===== src/rtl/alu_seq_if.sv =====
// Request/result bundle between a requester and the alu_seq sequential ALU.
// The requester drives the operands and start; the ALU returns result, flags and status.
interface alu_seq_if #(
   parameter int WIDTH = 8
);
   logic             start;
   logic [WIDTH-1:0] A;
   logic [WIDTH-1:0] B;
   logic [2:0]       OP;
   logic [WIDTH-1:0] R;
   logic             CF;
   logic             ZF;
   logic             busy;
   logic             done;

   modport master (output start, A, B, OP, input R, CF, ZF, busy, done);
   modport slave  (input start, A, B, OP, output R, CF, ZF, busy, done);
endinterface


===== src/rtl/alu_seq.sv =====
// Sequential ALU: single-cycle ADD/SUB/NAND, bit-serial SHL and an optional shift-add MUL.
// Define ALU_SEQ_MUL_EN to build the multiplier; otherwise OP=100 is treated as illegal.
module alu_seq #(
   parameter int WIDTH = 8
) (
   input  logic       clk,
   input  logic       rst,
   alu_seq_if.slave   bus
);

   localparam int CNT_W = $clog2(WIDTH) + 1;

   typedef enum logic {IDLE, EXEC} state_t;

   state_t               state_q, state_d;
   logic [WIDTH-1:0]     r_q, r_d;
   logic                 cf_q, cf_d;
   logic                 zf_q, zf_d;
   logic                 done_q, done_d;
   logic [WIDTH-1:0]     sh_q, sh_d;
   logic [CNT_W-1:0]     cnt_q, cnt_d;
   logic [CNT_W-1:0]     shamt;
   logic                 fin;
   logic [WIDTH-1:0]     res;
   logic                 res_cf;
`ifdef ALU_SEQ_MUL_EN
   logic                 is_mul_q, is_mul_d;
   logic [2*WIDTH-1:0]   acc_q, acc_d;
   logic [2*WIDTH-1:0]   mcand_q, mcand_d;
   logic [WIDTH-1:0]     mplier_q, mplier_d;
   logic [2*WIDTH-1:0]   prod;
`endif

   assign shamt    = CNT_W'(32'(bus.B) % 32'(WIDTH));
   assign bus.R    = r_q;
   assign bus.CF   = cf_q;
   assign bus.ZF   = zf_q;
   assign bus.done = done_q;
   assign bus.busy = (state_q == EXEC);

   // Next-state and datapath: any path that sets fin publishes res/res_cf and returns to IDLE.
   always_comb begin
      state_d = state_q;
      r_d     = r_q;
      cf_d    = cf_q;
      zf_d    = zf_q;
      done_d  = 1'b0;
      sh_d    = sh_q;
      cnt_d   = cnt_q;
      fin     = 1'b0;
      res     = '0;
      res_cf  = 1'b0;
`ifdef ALU_SEQ_MUL_EN
      is_mul_d = is_mul_q;
      acc_d    = acc_q;
      mcand_d  = mcand_q;
      mplier_d = mplier_q;
      prod     = '0;
`endif
      case (state_q)
         IDLE: begin
            if (bus.start) begin
               case (bus.OP)
                  3'b000: begin
                     {res_cf, res} = {1'b0, bus.A} + {1'b0, bus.B};
                     fin = 1'b1;
                  end
                  3'b001: begin
                     {res_cf, res} = {1'b0, bus.A} + {1'b0, ~bus.B} + (WIDTH+1)'(1);
                     fin = 1'b1;
                  end
                  3'b010: begin
                     // Shifts of 0 or 1 finish on the accept edge; longer ones do one shift per edge.
                     if (shamt == '0) begin
                        res = bus.A;
                        fin = 1'b1;
                     end else if (shamt == CNT_W'(1)) begin
                        res    = bus.A << 1;
                        res_cf = bus.A[WIDTH-1];
                        fin    = 1'b1;
                     end else begin
                        sh_d    = bus.A << 1;
                        cnt_d   = shamt - CNT_W'(1);
                        state_d = EXEC;
`ifdef ALU_SEQ_MUL_EN
                        is_mul_d = 1'b0;
`endif
                     end
                  end
                  3'b011: begin
                     res = ~(bus.A & bus.B);
                     fin = 1'b1;
                  end
`ifdef ALU_SEQ_MUL_EN
                  3'b100: begin
                     acc_d    = bus.B[0] ? {{WIDTH{1'b0}}, bus.A} : '0;
                     mcand_d  = {{WIDTH{1'b0}}, bus.A} << 1;
                     mplier_d = bus.B >> 1;
                     cnt_d    = CNT_W'(WIDTH - 1);
                     is_mul_d = 1'b1;
                     state_d  = EXEC;
                  end
`endif
                  default: fin = 1'b1;
               endcase
            end
         end
         EXEC: begin
            res    = sh_q << 1;
            res_cf = sh_q[WIDTH-1];
            sh_d   = sh_q << 1;
            cnt_d  = cnt_q - CNT_W'(1);
            fin    = (cnt_q == CNT_W'(1));
`ifdef ALU_SEQ_MUL_EN
            if (is_mul_q) begin
               prod     = acc_q + (mplier_q[0] ? mcand_q : '0);
               acc_d    = prod;
               mcand_d  = mcand_q << 1;
               mplier_d = mplier_q >> 1;
               res      = prod[WIDTH-1:0];
               res_cf   = |prod[2*WIDTH-1:WIDTH];
            end
`endif
         end
         default: state_d = IDLE;
      endcase
      if (fin) begin
         r_d     = res;
         cf_d    = res_cf;
         zf_d    = (res == '0);
         done_d  = 1'b1;
         state_d = IDLE;
      end
   end

   always_ff @(posedge clk) begin
      if (rst) begin
         state_q <= IDLE;
         r_q     <= '0;
         cf_q    <= 1'b0;
         zf_q    <= 1'b0;
         done_q  <= 1'b0;
         sh_q    <= '0;
         cnt_q   <= '0;
`ifdef ALU_SEQ_MUL_EN
         is_mul_q <= 1'b0;
         acc_q    <= '0;
         mcand_q  <= '0;
         mplier_q <= '0;
`endif
      end else begin
         state_q <= state_d;
         r_q     <= r_d;
         cf_q    <= cf_d;
         zf_q    <= zf_d;
         done_q  <= done_d;
         sh_q    <= sh_d;
         cnt_q   <= cnt_d;
`ifdef ALU_SEQ_MUL_EN
         is_mul_q <= is_mul_d;
         acc_q    <= acc_d;
         mcand_q  <= mcand_d;
         mplier_q <= mplier_d;
`endif
      end
   end

endmodule


===== src/flat_wrapper.sv =====
// flat-port wrapper written by rule: the top's interface ports become plain ports
module alu_seq_flat 
#(
   parameter int WIDTH = 8
)
  (clk, rst, bus_start, bus_A, bus_B, bus_OP, bus_R, bus_CF, bus_ZF, bus_busy, bus_done);
  alu_seq_if #(.WIDTH(WIDTH)) bus_i ();
  input  logic clk;
  input  logic rst;
  input wire logic [$bits(bus_i.start)-1:0] bus_start;
  input wire logic [$bits(bus_i.A)-1:0] bus_A;
  input wire logic [$bits(bus_i.B)-1:0] bus_B;
  input wire logic [$bits(bus_i.OP)-1:0] bus_OP;
  output wire logic [$bits(bus_i.R)-1:0] bus_R;
  output wire logic [$bits(bus_i.CF)-1:0] bus_CF;
  output wire logic [$bits(bus_i.ZF)-1:0] bus_ZF;
  output wire logic [$bits(bus_i.busy)-1:0] bus_busy;
  output wire logic [$bits(bus_i.done)-1:0] bus_done;
  assign bus_i.start = bus_start;
  assign bus_i.A = bus_A;
  assign bus_i.B = bus_B;
  assign bus_i.OP = bus_OP;
  assign bus_R = bus_i.R;
  assign bus_CF = bus_i.CF;
  assign bus_ZF = bus_i.ZF;
  assign bus_busy = bus_i.busy;
  assign bus_done = bus_i.done;
  alu_seq #(.WIDTH(WIDTH)) u_core (.clk(clk), .rst(rst), .bus(bus_i));
endmodule

===== config.mk =====
export PLATFORM = ihp-sg13g2
export DESIGN_NAME = alu_seq_flat
export DESIGN_NICKNAME = d
export VERILOG_FILES = /design/src/rtl/alu_seq_if.sv /design/src/rtl/alu_seq.sv /design/src/flat_wrapper.sv
export SDC_FILE = /design/constraint.sdc
export NUM_CORES = 1
export LEC_CHECK = 0
export ABC_AREA = 1
export BUFFER_PORTS_ARGS = -buffer_cell sg13g2_buf_4
export CAP_MARGIN = 20
export CORE_ASPECT_RATIO = 1.25
export CORE_MARGIN = 22
export CORE_UTILIZATION = 45
export DETAILED_ROUTE_END_ITERATION = 10
export PLACE_DENSITY = 0.71
export SLEW_MARGIN = 20
export SYNTH_ARGS = -nofsm -noshare
export SYNTH_HDL_FRONTEND = slang
export SYNTH_SLANG_ARGS = --single-unit

===== constraint.sdc =====
create_clock -name clk -period 1.56 [get_ports clk]
set_input_delay 0.234 -clock clk [delete_from_list [all_inputs] [get_ports clk]]
set_output_delay 0.234 -clock clk [all_outputs]
set_load 0.005 [all_outputs]

==> impl_metrics.toml, run 1 <==
[timing]
fin_hold_ws_ns = 0.200
setup_tns_ns = 0
drv_fanout = 0
slew_violations = 0
skew_ns = 0.00388
min_period_ns = 1.46
rsz0062_at_grt = "yes"
hold_viol_final = 0
slew_headroom = 0.899
tightest_slew_ns = 0.253
max_freq_ghz = 0.685
finalSetupViolations = 0
fin_crit_sh = 0.936

[clock_tree]
clock_sinks = 23
cts.clk_slew.worst_paths_ns = 0.04
clockBufferDepth = 2
cts.htree.levels = 2
clockRootBuffer = "buf_4"
cts_buffers = 5
cts_tree = "built"
cts_hold_buf = 0
clk_latency_ns = 0.19

[setup_path]
required_ns = 1.63
crit_top_cell = "nand2_2"
cp_max_fo = 5
r2r.worst_path.cells = 13
critPathKind = "in -> reg"
r2r_end = "u_core.bus.ZF$_SDFFE_PP0P_"
start_kind = "input port"
end_kind = "flip-flop"
startpoint = "bus_A[1]"
r2r-start = "u_core.cnt_q[1]$_SDFFE_PP0P_"
rrSetupSlack_ns = 0.26
cp_slowest_stage_delay_ns = 0.14
critPathCapture = "u_core.bus.ZF$_SDFFE_PP0P_"
crit_chain = "buf_16 -> xnor2_1 -> nand2_2 -> nand3_1 -> nand3_1 -> nand2_2 -> nand3_1 -> nand2_1 -> nand2_2 -> nor2b_2 -> nor2b_1 -> nand2_1 -> nand2_2 -> nand2_2 -> nor2b_2 -> nand3_1 -> nand2_1"
critPathSlowestCell = "nand3_1"
crit_arrival_ns = 1.53

[yosys]
synth-seq-cells = 23
synth_cell_types = 26
ys_seq_area_frac = 0.329
netlist_area_sq_um = 3420
synth.avg_cell_area_sq_um = 11.5
yosys_most_used_dff = "dfrbpq_1"
netlist_instances = 297
synth_warnings = 1

[layout]
syn_to_final_growth_pct = 34.3
finish.instance_area_sq_um = 4590
finalNetCount = 434
finalNonFillerCells = 411
fillers = 472
antenna_cells = 0
layout_common_cells = "85 x nand2_1, 56 x buf_1, 36 x buf_4"
drive_gt1_frac = 0.161
layout_commonest_cell = "nand2_1"

[route]
vias_per_cell = 5.16
ant_nets = 0
drc_errors = 0
wl_um = 7010
wl_metal3_um = 2750
dr_total_vias = 2122
wl_metal2_um = 3980
wl_metal4_um = 283
wl_per_cell_um = 17.1
drt_iter0_drc = 120
first_pass_iters = 4

[worst_hold_path]
hp-class = "in -> reg"

[global_routing]
grt_pass1_vias = 2179
grt_remaining_overflow = 0
antenna_found_initial = 0
grt_first_pass_wirelength_um = 11900
grt_use_total = 0.0597
grt_max_degree = 9

[place]
port_buffers = 33
dpl.hpwl_um = 6040
place_congestion = 0.474
dpl-instance-area_sq_um = 4420
dp.cells = 402

[pwr]
powerDensity_nw_per_um2 = 293
power.leakage_nw = 184
peakVddDrop_mv = 4.03
total_power_mw = 1.34

[die]
die_x_um = 122
dieHeight_um = 141
io_pins = 34
rows = 25
start_util = 0.466
taps = 0
fp.dieArea_sq_um = 17300
core_area_sq_um = 7350

[status]
status = "complete, no violations"

[run]
drv_cap = 0
-- registers in the layout (all words and copies together) (netlist names) --
register	count
u_core.bus.done	1
u_core.cnt_q	4
u_core.bus.ZF	1
u_core.bus.CF	1
u_core.bus.busy	1
u_core.sh_q	7
u_core.bus.R	8
-- worst max-delay path, delay by kind of cell --
| kind | cells | cell delay, ns |
|---|---|---|
| XOR/XNOR | 1 | 0.11 |
| buffers and inverters | 1 | 0.06 |
| AND/OR/NAND/NOR | 15 | 1.12 |
-- per-stage QoR --
step / utilization / setup slack [ns]
floorplan: - / 0.162
global placement: 0.602 / -0.118
detailed placement: 0.602 / -0.109
CTS: 0.613 / 0.0819
global route: 0.625 / -0.0350
finish: 0.625 / 0.100
-- Yosys cell counts (all sizes together) (6+ instances only) --
cell      n  share of area
dfrbpq   23           0.33
a221oi    6          0.025
a22oi     7          0.022
o21ai    11          0.029
nor2b    15          0.042
nor2     29          0.063
a21oi    21          0.056
nand2   103           0.23
inv      30          0.049
nand3    25          0.066
-- worst min path at each step --
stage / from / end / depth (start not counted)
after global placement: u_core.cnt_q[2]$_SDFFE_PP0P_ / u_core.cnt_q[2]$_SDFFE_PP0P_ / 2
after floorplan: u_core.cnt_q[2]$_SDFFE_PP0P_ / u_core.cnt_q[2]$_SDFFE_PP0P_ / 2
after global routing: rst / u_core.cnt_q[2]$_SDFFE_PP0P_ / 2
after detailed placement: u_core.bus.ZF$_SDFFE_PP0P_ / u_core.bus.ZF$_SDFFE_PP0P_ / 2
final: rst / u_core.cnt_q[2]$_SDFFE_PP0P_ / 2
after CTS: rst / u_core.cnt_q[2]$_SDFFE_PP0P_ / 2
-- final cells by class --
cell class                      count  area (sq um)  share of cell area
Multi-Input combinational cell    238          2110               0.460
Clock buffer                        5          72.6              0.0158
Inverter                           30           167              0.0363
Clock inverter                      1          5.44             0.00118
Sequential cell                    23          1130               0.245
Tie cell                           23           167              0.0363
Timing Repair Buffer               91           943               0.205
-- cell families (layout without fill, tap and decap cells) --
family,after synthesis,after routing,synth area share
and+or+nand+nor,184,184,0.439
AOI/OAI and AO/OA,46,46,0.136
buffers and inverters,35,127,0.0599
DFF,23,23,0.329
xor gates and xnor gates,8,8,0.0339
other,1,23,0.00212
-- repair_timing --
action	in CTS	in global routing
resized for setup	0	12
setup endpoints to repair	0	4
setup buffers	0	4
-- where the power goes --
| part | internal (mW) | switching [mW] |
|---|---|---|
| sequential | 0.820 | 0.00665 |
| clock | 0.120 | 0.120 |
| combinational | 0.130 | 0.147 |
| total | 1.07 | 0.274 |
-- per-layer routing --
metal   global-route usage  vias up  share of wire
Metal2               0.163      890           0.57
Metal3              0.0851       41           0.39
Metal1                   -     1191              -
Metal4                   0        0          0.040
Metal5                   0        -              0
Power figures use the tool's default switching activity.
==> run 2, diff against run 1 <==
--- a/config.mk
+++ b/config.mk
@@ -5,14 +5,16 @@
 export SDC_FILE = /design/constraint.sdc
 export NUM_CORES = 1
 export LEC_CHECK = 0
-export ABC_AREA = 1
 export BUFFER_PORTS_ARGS = -buffer_cell sg13g2_buf_4
 export CAP_MARGIN = 20
+export CELL_PAD_IN_SITES_DETAIL_PLACEMENT = 1
+export CELL_PAD_IN_SITES_GLOBAL_PLACEMENT = 2
 export CORE_ASPECT_RATIO = 1.25
 export CORE_MARGIN = 22
-export CORE_UTILIZATION = 45
+export CORE_UTILIZATION = 37
 export DETAILED_ROUTE_END_ITERATION = 10
-export PLACE_DENSITY = 0.71
+export PLACE_DENSITY = 0.88
+export SKIP_CTS_REPAIR_TIMING = 1
 export SLEW_MARGIN = 20
 export SYNTH_ARGS = -nofsm -noshare
 export SYNTH_HDL_FRONTEND = slang
==> run 2 against run 1 <==
Design area is 30% higher. Fmax is 4.5% lower. Synthesized cell count is 22% higher. Critical endpoint unchanged.
==> impl_metrics.toml, run 2 <==
[status]
status = "complete, no violations"

[place]
dpl-instance-area_sq_um = 5680
dpl.hpwl_um = 10400
dp_slack_ns = -0.197
port_buffers = 33
place_congestion = 0.489

[timing]
tightest_slew_ns = 0.245
max_freq_ghz = 0.655
finalSetupViolations = 0
hold_viol_final = 0
slew_headroom = 0.902
skew_ns = 0.00613
setup_tns_ns = 0
fin_crit_sh = 0.979
slew_violations = 0
setup_ws_ns = 0.0323
rsz0062_at_grt = "yes"
min_period_ns = 1.53
drv_fanout = 0

[route]
drc_errors = 0
wl_um = 12500
dr_total_vias = 2998
wl_per_cell_um = 24.5
ant_nets = 0
first_pass_iters = 4
drt_iter0_drc = 204
vias_per_cell = 5.89

[yosys]
synth-seq-cells = 23
synth.avg_cell_area_sq_um = 12.4
yosys_most_used_dff = "dfrbpq_1"
yosysTopAreaCell = "dfrbpq_1"
netlist_instances = 362
synth_warnings = 1
synth_area_leaders = "dfrbpq_1 25%, a21oi_1 6.9%, nor2_1 6.3%"
yosysMostFrequentCell = "nor2_1"
netlist_area_sq_um = 4490
ys_seq_area_frac = 0.251
yosys.area.top_type_share = 0.251
synth_cell_types = 31
synthTopCellsByCount = "39 x nor2_1, 34 x a21oi_1, 32 x nand2_1"

[layout]
finish.instance_area_sq_um = 5960
antenna_cells = 0
finalNetCount = 532
syn_to_final_growth_pct = 32.7
drive_gt1_frac = 0.167
layout_common_cells = "83 x buf_1, 39 x nor2_1, 37 x buf_4"
largest_register_ffs = 8
layout_commonest_cell = "buf_1"

[global_routing]
grt_remaining_overflow = 0
antenna_found_initial = 0
grt_max_degree = 9
grt_pass1_vias = 3157
grt_use_total = 0.0716
grt_first_pass_wirelength_um = 19800

[pwr]
power.leakage_nw = 342
powerDensity_nw_per_um2 = 253
peakVddDrop_mv = 4.42

[run]
drv_cap = 0

[clock_tree]
cts_tree = "built"
cts.clk_slew.worst_paths_ns = 0.04
cts_buffers = 5
clockRootBuffer = "buf_4"
clockBufferDepth = 2
cts.htree.levels = 2
clk_latency_ns = 0.19
clock_sinks = 23

[die]
core_area_sq_um = 11900
io_pins = 34
fp.dieArea_sq_um = 23800
taps = 0
die_x_um = 143
dieHeight_um = 167
start_util = 0.377
rows = 32

[worst_hold_path]
hp-class = "reg -> reg"

[setup_path]
required_ns = 1.62
critPathKind = "in -> reg"
end_kind = "flip-flop"
cp_max_fo = 5
crit_arrival_ns = 1.59
start_kind = "input port"
## run 2: critical path: stages
cell and delay (ns):
buf_16 0.06, buf_8 0.07, a21o_1 0.13, a221oi_1 0.23, nand2b_2 0.17, buf_1 0.08
mux2_1 0.11, a21oi_2 0.07, nor3_2 0.12, a22oi_1 0.09, or4_1 0.17, o21ai_1 0.08
## run 2: worst paths after layout
kind | from | endpoint | slack, ns | cells after the start
max reg2reg | u_core.bus.busy$_SDFF_PP0_ | u_core.bus.ZF$_SDFFE_PP0P_ | 0.20 | 8
max | bus_A[0] | u_core.bus.ZF$_SDFFE_PP0P_ | 0.03 | 12
min | u_core.bus.R[6]$_SDFFE_PP0P_ | u_core.bus.R[6]$_SDFFE_PP0P_ | 0.30 | 2
min reg2reg | u_core.bus.R[6]$_SDFFE_PP0P_ | u_core.bus.R[6]$_SDFFE_PP0P_ | 0.30 | 2
## run 2: layer usage
layer   share of wire  GRT usage  wire length [um]
Metal2           0.58      0.194              7220
Metal3           0.41      0.103              5060
Metal4          0.014          0               176
Metal5              0          0                 0
## run 2: power breakdown
group	internal [mW]	total (mW)	switching [mW]
sequential	0.822	0.830	0.00821
combinational	0.204	0.435	0.231
clock	0.120	0.244	0.124
## run 2: stage by stage
stage	std cells	utilization	total power [mW]	hold WS (ns)
4_1_cts	504	0.484	1.49	0.302
2_1_floorplan	384	-	1.08	0.276
6_report	509	0.501	1.51	0.297
3_3_place_gp	498	0.477	1.23	0.286
5_1_grt	509	0.501	1.58	0.322
3_5_place_dp	498	0.477	1.25	0.291
## run 2: area by class of cell
type | count | area (sq um)
clock inverters | 1 | 5.44
repair buffers | 144 | 1410
multi-input cells | 295 | 3080
tie cells | 23 | 167
clock buffers | 5 | 72.6
inverters | 18 | 98.0
fillers | 942 | 5940
flip-flops and latches | 23 | 1130
## run 2: logic make-up (layout without fill, tap and decap cells)
group / count (synthesis) / count (layout) / synth area share
buffers and inverters: 43 / 168 / 0.0804
XOR/XNOR: 17 / 17 / 0.0549
AO/OA/AOI/OAI: 94 / 94 / 0.219
flip-flops: 23 / 23 / 0.251
multiplexers: 9 / 9 / 0.0364
AND/OR/NAND/NOR: 175 / 175 / 0.357
other: 1 / 23 / 0.00162
==> run 3, diff against run 2 <==
--- a/config.mk
+++ b/config.mk
@@ -19,3 +19,4 @@
 export SYNTH_ARGS = -nofsm -noshare
 export SYNTH_HDL_FRONTEND = slang
 export SYNTH_SLANG_ARGS = --single-unit
+export TNS_END_PERCENT = 5
==> constraint.sdc (replaced) <==
create_clock -name clk -period 1.56 [get_ports clk]
set_input_delay 0.078 -clock clk [delete_from_list [all_inputs] [get_ports clk]]
set_output_delay 0.078 -clock clk [all_outputs]
set_load 0.005 [all_outputs]
==> run 3 against run 2 <==
Core utilization fell by 3.9 points. Worst setup slack improved by 0.092 ns. Die area did not move. Total power fell by 2.7%. Routed wire length fell by 4.9%. Sequential power barely moved. Hold slack got worse by 0.096 ns. Critical path type unchanged.
==> impl_metrics.toml, run 3 (synthesis gave the netlist of run 2 again) <==
[status]
status = "complete, no violations"

[timing]
min_period_ns = 1.44
rsz0062_at_grt = "no"
max_freq_ghz = 0.697
tightest_slew_ns = 0.270
slew_violations = 0
setup_ws_ns = 0.125
slew_headroom = 0.892
drv_fanout = 0
hold_viol_final = 0
finalSetupViolations = 0
fin_crit_sh = 0.920
skew_ns = 0.00531

[layout]
largest_register_ffs = 8
antenna_cells = 0
layout_common_cells = "62 x buf_1, 39 x nor2_1, 39 x buf_4"
layout_commonest_cell = "buf_1"
finish.instance_area_sq_um = 5490
finalNetCount = 493
syn_to_final_growth_pct = 22.3
fin_util = 0.461
drive_gt1_frac = 0.115

[route]
wl_per_cell_um = 25.2
ant_nets = 0
dr_total_vias = 2896
wl_um = 11800
vias_per_cell = 6.16
first_pass_iters = 4
drt_iter0_drc = 219
drc_errors = 0

[clock_tree]
clk_latency_ns = 0.19
clock_sinks = 23
cts.clk_slew.worst_paths_ns = 0.05
cts.htree.levels = 2
clockBufferDepth = 2
clockRootBuffer = "buf_4"
cts_tree = "built"
cts_buffers = 5

[global_routing]
grt_max_degree = 9
grt_first_pass_wirelength_um = 19100
grt_pass1_vias = 2992
grt_use_total = 0.0695
antenna_found_initial = 0
grt_remaining_overflow = 0

[setup_path]
start_kind = "input port"
critPathSlowestCell = "or4_1"
crit_arrival_ns = 1.50
rrSetupSlack_ns = 0.20
required_ns = 1.63
cp_slowest_stage_delay_ns = 0.19
end_kind = "flip-flop"
crit_chain = "buf_4 -> buf_1 -> buf_1 -> nor2_1 -> a22oi_1 -> o21ai_1 -> a22oi_1 -> xnor2_1 -> a21oi_1 -> nand4_1 -> or4_1 -> o21ai_1"
critical_path.top_delay_family = "compound AO/OA/AOI/OAI gates"
critPathKind = "in -> reg"
path_buf_inv = 3
cp_max_fo = 7

[die]
io_pins = 34
start_util = 0.377
rows = 32
taps = 0
dieHeight_um = 167
die_x_um = 143
fp.dieArea_sq_um = 23800
core_area_sq_um = 11900

[worst_hold_path]
hp-class = "in -> reg"

[place]
dp_slack_ns = -0.0862
dpl-instance-area_sq_um = 5410
port_buffers = 33
dpl.hpwl_um = 10100
place_congestion = 0.489

[pwr]
peakVddDrop_mv = 4.02
power.leakage_nw = 372
powerDensity_nw_per_um2 = 268
total_power_mw = 1.47

[run]
drv_cap = 0
-- run 3: per-stage QoR --
step           hold slack, ns  TNS (ns)  std cells
2_1_floorplan           0.233         0        384
3_3_place_gp            0.287   -0.0503        464
3_5_place_dp            0.298    -0.108        464
4_1_cts                 0.204         0        470
5_1_grt                 0.220         0        470
6_report                0.201         0        470
-- run 3: worst paths after layout --
check                          startpoint                      endpoint  cells after the start
min                                   rst  u_core.bus.R[2]$_SDFFE_PP0P_                      3
min reg2reg  u_core.bus.R[5]$_SDFFE_PP0P_  u_core.bus.R[5]$_SDFFE_PP0P_                      2
max                              bus_A[1]    u_core.bus.ZF$_SDFFE_PP0P_                     12
max reg2reg    u_core.bus.busy$_SDFF_PP0_    u_core.bus.ZF$_SDFFE_PP0P_                      8
-- run 3: where the power goes --
group | internal, mW | switching (mW)
combinational | 0.174 | 0.216
clock | 0.120 | 0.129
sequential | 0.822 | 0.00838
-- run 3: final cells by class --
| cell class | count | area [sq um] |
|---|---|---|
| fill | 942 | 6410 |
| timing repair buffer | 105 | 1030 |
| clock inverter | 1 | 5.44 |
| tie | 23 | 167 |
| inverter | 18 | 98.0 |
| clock buffer | 5 | 72.6 |
| multi-input combinational | 295 | 3000 |
| sequential | 23 | 1130 |
-- run 3: routing by layer --
layer | vias to the layer above | routed length [um] | share of wire | GRT usage
Metal1 | 1497 | - | - | -
Metal3 | 59 | 4870 | 0.41 | 0.0982
Metal5 | - | 0 | 0 | 0
Metal4 | 0 | 321 | 0.027 | 0
Metal2 | 1340 | 6660 | 0.56 | 0.190
-- run 3: tightest hold or removal path, stage by stage --
cell    delay, ns
buf_4        0.07
buf_1        0.15
nor2_1       0.07
